[src/rtl/actfunc_pkg.sv]
// Shared types and Q8.8 constants for the activation-stage feeders.
package actfunc_pkg;

  localparam int DEF_WIDTH = 16;
  localparam int DEF_FP    = 8;

  localparam int Q_ONE   = 256;
  localparam int SAT_MAX = 32767;
  localparam int SAT_MIN = -32768;

  typedef enum logic [2:0] {
    S_IDLE,
    S_ACCUM,
    S_FLUSH,
    S_ROUND,
    S_OUT
  } mac_state_e;

endpackage

[src/rtl/q_round_sat.sv]
// Round-half-up a fixed-point value, drop FP fraction bits,
// and saturate it into a signed OUT_W word with a clip flag.
module q_round_sat #(
  parameter int IN_W  = 40,
  parameter int OUT_W = 16,
  parameter int FP    = 8
) (
  input  logic signed [IN_W-1:0]  x_i,
  output logic signed [OUT_W-1:0] y_o,
  output logic                    clip_o
);

  localparam int SW = IN_W + 1;

  localparam logic signed [SW-1:0] HALF =
    {{(SW-FP){1'b0}}, 1'b1, {(FP-1){1'b0}}};
  localparam logic signed [SW-1:0] MAXV =
    {{(SW-OUT_W+1){1'b0}}, {(OUT_W-1){1'b1}}};
  localparam logic signed [SW-1:0] MINV =
    {{(SW-OUT_W+1){1'b1}}, {(OUT_W-1){1'b0}}};

  logic signed [SW-1:0] sum;
  logic signed [SW-1:0] r;

  // One guard bit keeps the rounding add from wrapping.
  assign sum = {x_i[IN_W-1], x_i} + HALF;
  assign r   = sum >>> FP;

  always_comb begin
    y_o    = r[OUT_W-1:0];
    clip_o = 1'b0;
    if (r > MAXV) begin
      y_o    = MAXV[OUT_W-1:0];
      clip_o = 1'b1;
    end else if (r < MINV) begin
      y_o    = MINV[OUT_W-1:0];
      clip_o = 1'b1;
    end
  end

endmodule

[src/rtl/neuron_mac_q88.sv]
// Streaming Q8.8 dot product plus bias with a 2-stage MAC,
// rounded and saturated result handed out over valid/ready.
module neuron_mac_q88
  import actfunc_pkg::*;
#(
  parameter int WIDTH     = DEF_WIDTH,
  parameter int FP        = DEF_FP,
  parameter int MAX_LEN   = 256,
  parameter int ACC_WIDTH = 2*WIDTH + $clog2(MAX_LEN),
  parameter int LEN_W     = $clog2(MAX_LEN+1)
) (
  input  logic                    clk,
  input  logic                    rst,
  input  logic                    start,
  input  logic [LEN_W-1:0]        len,
  input  logic signed [WIDTH-1:0] bias,
  input  logic                    in_valid,
  output logic                    in_ready,
  input  logic signed [WIDTH-1:0] a,
  input  logic signed [WIDTH-1:0] w,
  output logic                    out_valid,
  input  logic                    out_ready,
  output logic signed [WIDTH-1:0] y,
  output logic                    sat,
  output logic                    busy
);

  localparam int PW = 2 * WIDTH;

  mac_state_e state_q;

  logic signed [ACC_WIDTH-1:0] acc_q;
  logic signed [PW-1:0]        prod_q;
  logic                        prodv_q;
  logic [LEN_W-1:0]            cnt_q;
  logic [LEN_W-1:0]            len_q;
  logic signed [WIDTH-1:0]     y_q;
  logic                        sat_q;
  logic                        ov_q;

  logic [LEN_W-1:0]            cnt_d;
  logic [LEN_W-1:0]            len_c;
  logic signed [ACC_WIDTH-1:0] prod_ext;
  logic signed [WIDTH-1:0]     rs_y;
  logic                        rs_clip;
  logic                        take;

  assign cnt_d    = cnt_q + 1'b1;
  assign len_c    = (len > LEN_W'(MAX_LEN)) ? LEN_W'(MAX_LEN) : len;
  assign prod_ext = ACC_WIDTH'(prod_q);
  assign in_ready = (state_q == S_ACCUM) && (cnt_q < len_q);
  assign take     = in_valid && in_ready;

  q_round_sat #(
    .IN_W  (ACC_WIDTH),
    .OUT_W (WIDTH),
    .FP    (FP)
  ) u_rs (
    .x_i    (acc_q),
    .y_o    (rs_y),
    .clip_o (rs_clip)
  );

  always_ff @(posedge clk or posedge rst) begin
    if (rst) begin
      state_q <= S_IDLE;
      acc_q   <= '0;
      prod_q  <= '0;
      prodv_q <= 1'b0;
      cnt_q   <= '0;
      len_q   <= '0;
      y_q     <= '0;
      sat_q   <= 1'b0;
      ov_q    <= 1'b0;
    end else begin
      unique case (state_q)
        S_IDLE: begin
          if (start) begin
            acc_q   <= ACC_WIDTH'(bias) <<< FP;
            cnt_q   <= '0;
            len_q   <= len_c;
            state_q <= (len_c != '0) ? S_ACCUM : S_ROUND;
          end
        end
        S_ACCUM: begin
          if (prodv_q) acc_q <= acc_q + prod_ext;
          if (take) begin
            prod_q  <= PW'(a) * PW'(w);
            prodv_q <= 1'b1;
            cnt_q   <= cnt_d;
            if (cnt_d == len_q) state_q <= S_FLUSH;
          end else begin
            prodv_q <= 1'b0;
          end
        end
        S_FLUSH: begin
          if (prodv_q) acc_q <= acc_q + prod_ext;
          prodv_q <= 1'b0;
          state_q <= S_ROUND;
        end
        S_ROUND: begin
          y_q     <= rs_y;
          sat_q   <= rs_clip;
          ov_q    <= 1'b1;
          state_q <= S_OUT;
        end
        S_OUT: begin
          if (out_ready) begin
            ov_q    <= 1'b0;
            state_q <= S_IDLE;
          end
        end
        default: state_q <= S_IDLE;
      endcase
    end
  end

  assign out_valid = ov_q;
  assign y         = y_q;
  assign sat       = sat_q;
  assign busy      = (state_q != S_IDLE);

endmodule

[config.mk]
export PLATFORM = asap7
export DESIGN_NAME = neuron_mac_q88
export DESIGN_NICKNAME = d
export VERILOG_FILES = /design/src/rtl/actfunc_pkg.sv /design/src/rtl/q_round_sat.sv /design/src/rtl/neuron_mac_q88.sv
export SDC_FILE = /design/constraint.sdc
export NUM_CORES = 1
export LEC_CHECK = 0
export BUFFER_PORTS_ARGS = -buffer_cell BUFx2_ASAP7_75t_R
export CORE_ASPECT_RATIO = 0.7
export CORE_MARGIN = 0.75
export CORE_UTILIZATION = 35
export CORNER = BC
export DETAILED_ROUTE_END_ITERATION = 10
export PLACE_DENSITY = 0.51
export SLEW_MARGIN = 20
export SYNTH_ARGS = -nofsm -noshare
export SYNTH_HDL_FRONTEND = slang
export SYNTH_SLANG_ARGS = --single-unit
[constraint.sdc]
# times in ps, capacitances in fF
create_clock -name clk -period 816 [get_ports clk]
set_input_delay 163.2 -clock clk [delete_from_list [all_inputs] [get_ports clk]]
set_output_delay 163.2 -clock clk [all_outputs]
set_load 3 [all_outputs]
==> metrics, run 1 <==
Pre-antenna DRT Iters=4; Reg clk slew, reported paths=12 ps; Netlist cell types=44; Total Wirelength=5588 um; post_cts resized=0; register area=42.46 um2; Worst Path Max Fanout=16; f_max=1.320 GHz; n_diodes=0; sequential area share after synthesis=15.73%; Commonest cells post-synth=446 x INVx1, 263 x AND2x2, 232 x FAx1; maximum clock path buffer count=2; CTS Root Cell=BUFx8; GR Util M2=21.04%; postcts setup bufs=0; largest family of logic cells by synthesized area=simple AND/OR/NAND/NOR gates; insertion delay to the later sink of the worst-skew pair=52 ps; nets@finish=2679; HPWL Detailed=4554 um; global route hottest layer=M2; ys flop type=DFFASRHQNx1; Num CTS Buffers=9; critical path type=in2reg; largest net degree at the start of global routing=113; drt wl/cell=2.147 um; critical path data arrival time=788 ps; Final ANT Viol Nets=0; skew final=5.754 ps; slowest stage delay, CP=52 ps; initial core utilization=35.47%; CP max stage cell=FAx1; RSZ-0062 raised after global routing=no; synthesized area=269.9 um2; # rows=85; routed vias=18.50k; min Tclk post-route=757.6 ps; Sink Count=112; Iter 0 DRT Violations=473; number of I/O pins=82; share of the synthesized area in the top cell type=17.55%; area leader, netlist=FAx1; Async SR Flop Fraction=100.0%; adder-cell share of the synthesized area=20.90%; Hold WS=39.52 ps; DIE WIDTH=34.69 um; # Max-Cap Violations=0; Tcrit/Tclk final=92.84%; status=finished, final reports clean; Core Area=760.9 um2; count of input and output buffers=81; GR Util All Layers=8.111%; DIE AREA=857.9 um2; H-tree levels=3; Simple-Gate Fraction of Synth Area=23.43%; top post-synthesis cells by area=FAx1 18%, DFFASRHQNx1 16%, AND2x2 8.5%; M3 usage=15.93%; worst slew pin tran=238.8 ps; TritonCTS clock tree=built; hold crit path type=reg2reg; Yosys Warn Count=1; first-pass GRT wire length=9113 um; final number of hold-violating endpoints=0; Required @ worst endpoint=847 ps; fraction of layout cells with a size suffix above 1=37.99%; fillers=3888; most numerous cell in the Yosys netlist=INVx1; compound-cell area share of the yosys netlist=15.87%; Setup TNS=0 ps; Mean Syn Cell Area=0.1182 um2; vias in the first global route=17.90k; area grow syn2layout=5.381%; xor/xnor share of the synthesized area=12.96%; die height=24.73 um; # setup viols final=0; Slew HR=25.37%; Hold Buf Count CTS=0; Syn Inst Count=2283; vias per inst=7.106; Slew Limit Fails=0; CP startpoint kind=input pin; Multi-input gate area=197.4 um2; gpl congestion=0.5721; flops & latches, synth=112; Setup crit end kind=flop; global route overflow=0; DRC viols=0; M4 usage=1.684%
placed cells by master (no fill, tap or decap), types with 2 or more instances in the layout:
cell         instances
BUFx16f             10
OA31x2               8
AOI22x1             11
NOR3x1               7
INVx1              445
OR3x1               55
OA211x2             21
BUFx2               81
OA222x2              3
OR5x1                8
AO211x2              7
BUFx3               37
MAJx2               69
TIEHIx1            112
OR4x1               27
XNOR2x2            128
BUFx8                2
OA21x2              95
DFFASRHQNx1        112
NAND2x1            107
XOR2x2              90
OAI22x1              9
AND4x1              21
AND3x1              71
INVx4                2
AO31x2               4
AOI211x1             7
OA22x2               8
FAx1               232
AOI221x1             3
OR2x2               69
AND2x2             263
NOR2x1              65
AO32x1              12
AO21x1              84
AO22x1               6
OAI21x1             41
AOI21x1             27
AO221x1             14
NAND3x1              5
sequential cells by signal (all words and copies together) (netlist names):
register,cells
out_valid,1
len_q,9
prodv_q,1
cnt_q,9
prod_q,32
acc_q,40
state_q,3
sat,1
y,16
cells by family (layout without fill, tap and decap cells):
logic type / after synthesis / in the layout
other: 1 / 112
DFF: 112 / 112
xor gates and xnor gates: 218 / 218
and+or+nand+nor: 701 / 701
AOI/OAI and AO/OA: 363 / 363
buffers and inverters: 587 / 583
adders and majority gates: 301 / 301
final cells by class:
class                      count  share of cell area (%)
tap                          213                   2.184
clock inverter                 6                  0.3589
timing repair buffer         121                   3.491
inverter                     446                   6.865
tie                          112                   1.723
sequential                   112                   14.93
multi-input combinational   1583                   69.42
clock buffer                  10                   1.025
per-layer routing:
layer | vias to the layer above | routed length, um
M3 | 761 | 2712
M7 | - | 0
M4 | 80 | 384
M2 | 10920 | 2435
M1 | 6742 | -
M5 | 0 | 56
M6 | 0 | 0
worst paths after layout:
check                                       from                      to  slack [ps]  cells past startpoint
setup / recovery                            w[1]  prod_q[30]$_DFFE_PP0P_          58                     26
hold / removal                   sat$_DFFE_PP0P_         sat$_DFFE_PP0P_          40                      1
setup reg to reg           prod_q[0]$_DFFE_PP0P_   acc_q[33]$_DFFE_PP0P_         374                     18
hold reg to reg                  sat$_DFFE_PP0P_         sat$_DFFE_PP0P_          40                      1
max in group asynchronous                    rst   prod_q[1]$_DFFE_PP0P_         591                      5
min in group asynchronous                    rst    len_q[7]$_DFFE_PP0P_         136                      4
stage by stage:
stage / worst slack [ps] / util, % / cell area (um2) / std cells
global placement: 18.71 / 36.77 / 279.8 / 2585
detailed placement: 15.36 / 36.77 / 279.8 / 2585
floorplan: 28.77 / - / 274.7 / 2394
global route: 37.10 / 37.38 / 284.4 / 2603
CTS: 63.63 / 37.29 / 283.8 / 2601
finish: 58.43 / 37.38 / 284.4 / 2603
critical path, delay by kind of cell:
family                   cells  cell delay, ps
XOR/XNOR                     4             117
buffers and inverters        5             102
AND/OR/NAND/NOR              2              35
adder cells (fa/ha/maj)      7             230
AO/OA/AOI/OAI                8             130
Power of run 1 is not shown: default switching activity piles up to over one toggle a cycle in this logic, so the estimate is an artifact.
==> run 2: changes to the inputs <==
- CORE_MARGIN: 0.75 -> 1.5
- SYNTH_HIERARCHICAL: not set -> 1
- SYNTH_MINIMUM_KEEP_SIZE: not set -> 0
==> run 2 against run 1 <==
Against the previous run:
- maximum frequency fell by 0.25%
- via count rose by 4.4%
- design area rose by 1.4%
- largest cell class unchanged
==> metrics, run 2 <==
largest net degree at the start of global routing=98 (was 113); GR Util M2=19.60% (was 21.04%); # setup viols final=0 (unchanged); DIE WIDTH=36.54 um (was 34.69 um); Most flops, register=acc_q (unchanged); TritonCTS clock tree=built (unchanged); FF-to-FF Start=prod_q[0]$_DFFE_PP0P_ (unchanged); hold crit path type=reg2reg (unchanged); M3 usage=14.88% (was 15.93%); vias per inst=7.189 (was 7.106); Reg clk slew, reported paths=18 ps (was 12 ps); maximum clock path buffer count=2 (unchanged); vias in the first global route=18.26k (was 17.90k); Required @ worst endpoint=847 ps (about the same); nets@finish=2763 (was 2679); Slew Limit Fails=0 (unchanged); Sink Count=112 (unchanged); Slew HR=33.71% (was 25.37%); M4 usage=1.132% (was 1.684%); CP startpoint kind=input pin (unchanged); synthesized area=275.6 um2 (was 269.9 um2); HPWL Detailed=4862 um (was 4554 um); f_max=1.317 GHz (was 1.320 GHz); final setup margin=56.51 ps (was 58.43 ps); Multi-input gate area=201.7 um2 (was 197.4 um2); pre-CTS worst setup slack=13.41 ps (was 15.36 ps); Tcrit/Tclk final=93.07% (was 92.84%); Hold Buf Count CTS=0 (unchanged); Yosys Warn Count=33 (was 1); global route overflow=0 (unchanged); number of I/O pins=82 (unchanged); Core Area=777.4 um2 (was 760.9 um2); DR WL M3=2903 um (was 2712 um); DRC viols=0 (unchanged); register area=42.46 um2 (unchanged); crit path to=prod_q[29]$_DFFE_PP0P_ (was prod_q[30]$_DFFE_PP0P_); H-tree levels=3 (unchanged); # rows=86 (was 85); gpl congestion=0.5773 (was 0.5721); critical path data arrival time=791 ps (was 788 ps); max reg flops=40 (unchanged); drt wl/cell=2.237 um (was 2.147 um); most common cell after layout, fill and taps aside=INVx1 (unchanged); routed wl M4=360 um (was 384 um); fraction of layout cells with a size suffix above 1=36.50% (was 37.99%); Num CTS Buffers=9 (unchanged); Mean Syn Cell Area=0.1164 um2 (was 0.1182 um2); skew final=4.478 ps (was 5.754 ps); postcts setup bufs=0 (unchanged); # Max-Cap Violations=0 (unchanged); fillers=3906 (was 3888); Total Wirelength=6011 um (was 5588 um); Worst Path Max Fanout=21 (was 16); insertion delay to the later sink of the worst-skew pair=47 ps (was 52 ps); DIE AREA=967.6 um2 (was 857.9 um2); reg2reg path depth=19 (was 18); initial core utilization=35.46% (was 35.47%); n_diodes=0 (unchanged); Setup crit end kind=flop (unchanged); critical path type=in2reg (unchanged); FF-to-FF End=acc_q[37]$_DFFE_PP0P_ (was acc_q[33]$_DFFE_PP0P_); final number of hold-violating endpoints=0 (unchanged); GR Util All Layers=7.527% (was 8.111%); status=finished, final reports clean (unchanged); Pre-antenna DRT Iters=4 (unchanged); area grow syn2layout=4.591% (was 5.381%); die height=26.48 um (was 24.73 um); global route hottest layer=M2 (unchanged); CP startpoint=w[6] (was w[1]); min Tclk post-route=759.5 ps (was 757.6 ps); RSZ-0062 raised after global routing=no (unchanged); Iter 0 DRT Violations=455 (was 473); first-pass GRT wire length=9626 um (was 9113 um); wire length on M2=2656 um (was 2435 um); worst slew pin tran=212.1 ps (was 238.8 ps); CTS Root Cell=BUFx8 (unchanged); Setup TNS=0 ps (unchanged); post_cts resized=0 (unchanged); routed vias=19.32k (was 18.50k); Final ANT Viol Nets=0 (unchanged); setup slack, reg-to-reg=350 ps (was 374 ps); commonest non-fill, non-tap cells in the layout=489 x INVx1, 267 x AND2x2, 235 x FAx1 (was 445 x INVx1, 263 x AND2x2, 232 x FAx1); Syn Inst Count=2367 (was 2283); count of input and output buffers=81 (unchanged)
[run 2: worst max-delay path, cell delays in order]
cell     delay [ps]
BUFx2            30
AND2x2           26
FAx1             27
INVx1            13
FAx1             45
OR3x1            30
INVx1            13
FAx1             48
XOR2x2           33
FAx1            104
OR4x1            44
AO211x2          17
AO33x2           32
OA21x2           22
OA22x2           22
AOI21x1          17
AOI21x1          20
OA21x2           24
OA21x2           19
XNOR2x1           9
OA21x2           16
[run 2: stage by stage]
step	hold WS, ps	utilization [%]	instance area, um2	cells
floorplan	39.42	-	280.5	2478
global placement	41.26	36.68	285.1	2671
detailed placement	41.93	36.68	285.1	2671
CTS	42.12	37.08	288.3	2687
global route	43.50	37.08	288.3	2687
finish	42.20	37.08	288.3	2687
[run 2: metal layers]
| metal | vias to the layer above | share of wire (%) |
|---|---|---|
| M7 | - | 0 |
| M6 | 0 | 0 |
| M5 | 0 | 1.5 |
| M4 | 87 | 6.0 |
| M3 | 846 | 48 |
| M2 | 11420 | 44 |
| M1 | 6969 | - |
[run 2: worst min path at each step]
stage | end | cells past startpoint | startpoint
after CTS | out_valid$_DFFE_PP0P_ | 1 | out_valid$_DFFE_PP0P_
after global routing | out_valid$_DFFE_PP0P_ | 1 | out_valid$_DFFE_PP0P_
final | out_valid$_DFFE_PP0P_ | 1 | out_valid$_DFFE_PP0P_
after floorplan | out_valid$_DFFE_PP0P_ | 1 | out_valid$_DFFE_PP0P_
after detailed placement | out_valid$_DFFE_PP0P_ | 1 | out_valid$_DFFE_PP0P_
after global placement | out_valid$_DFFE_PP0P_ | 1 | out_valid$_DFFE_PP0P_
[run 2: layout make-up]
class	instances	share of cell area (%)
clock buffers	9	0.5462
clock inverters	7	0.5513
inverters	492	7.480
multi-input cells	1632	69.95
flip-flops and latches	112	14.73
well taps	216	2.185
tie cells	112	1.699
repair buffers	107	2.857
Power of run 2 is left out for the same reason.
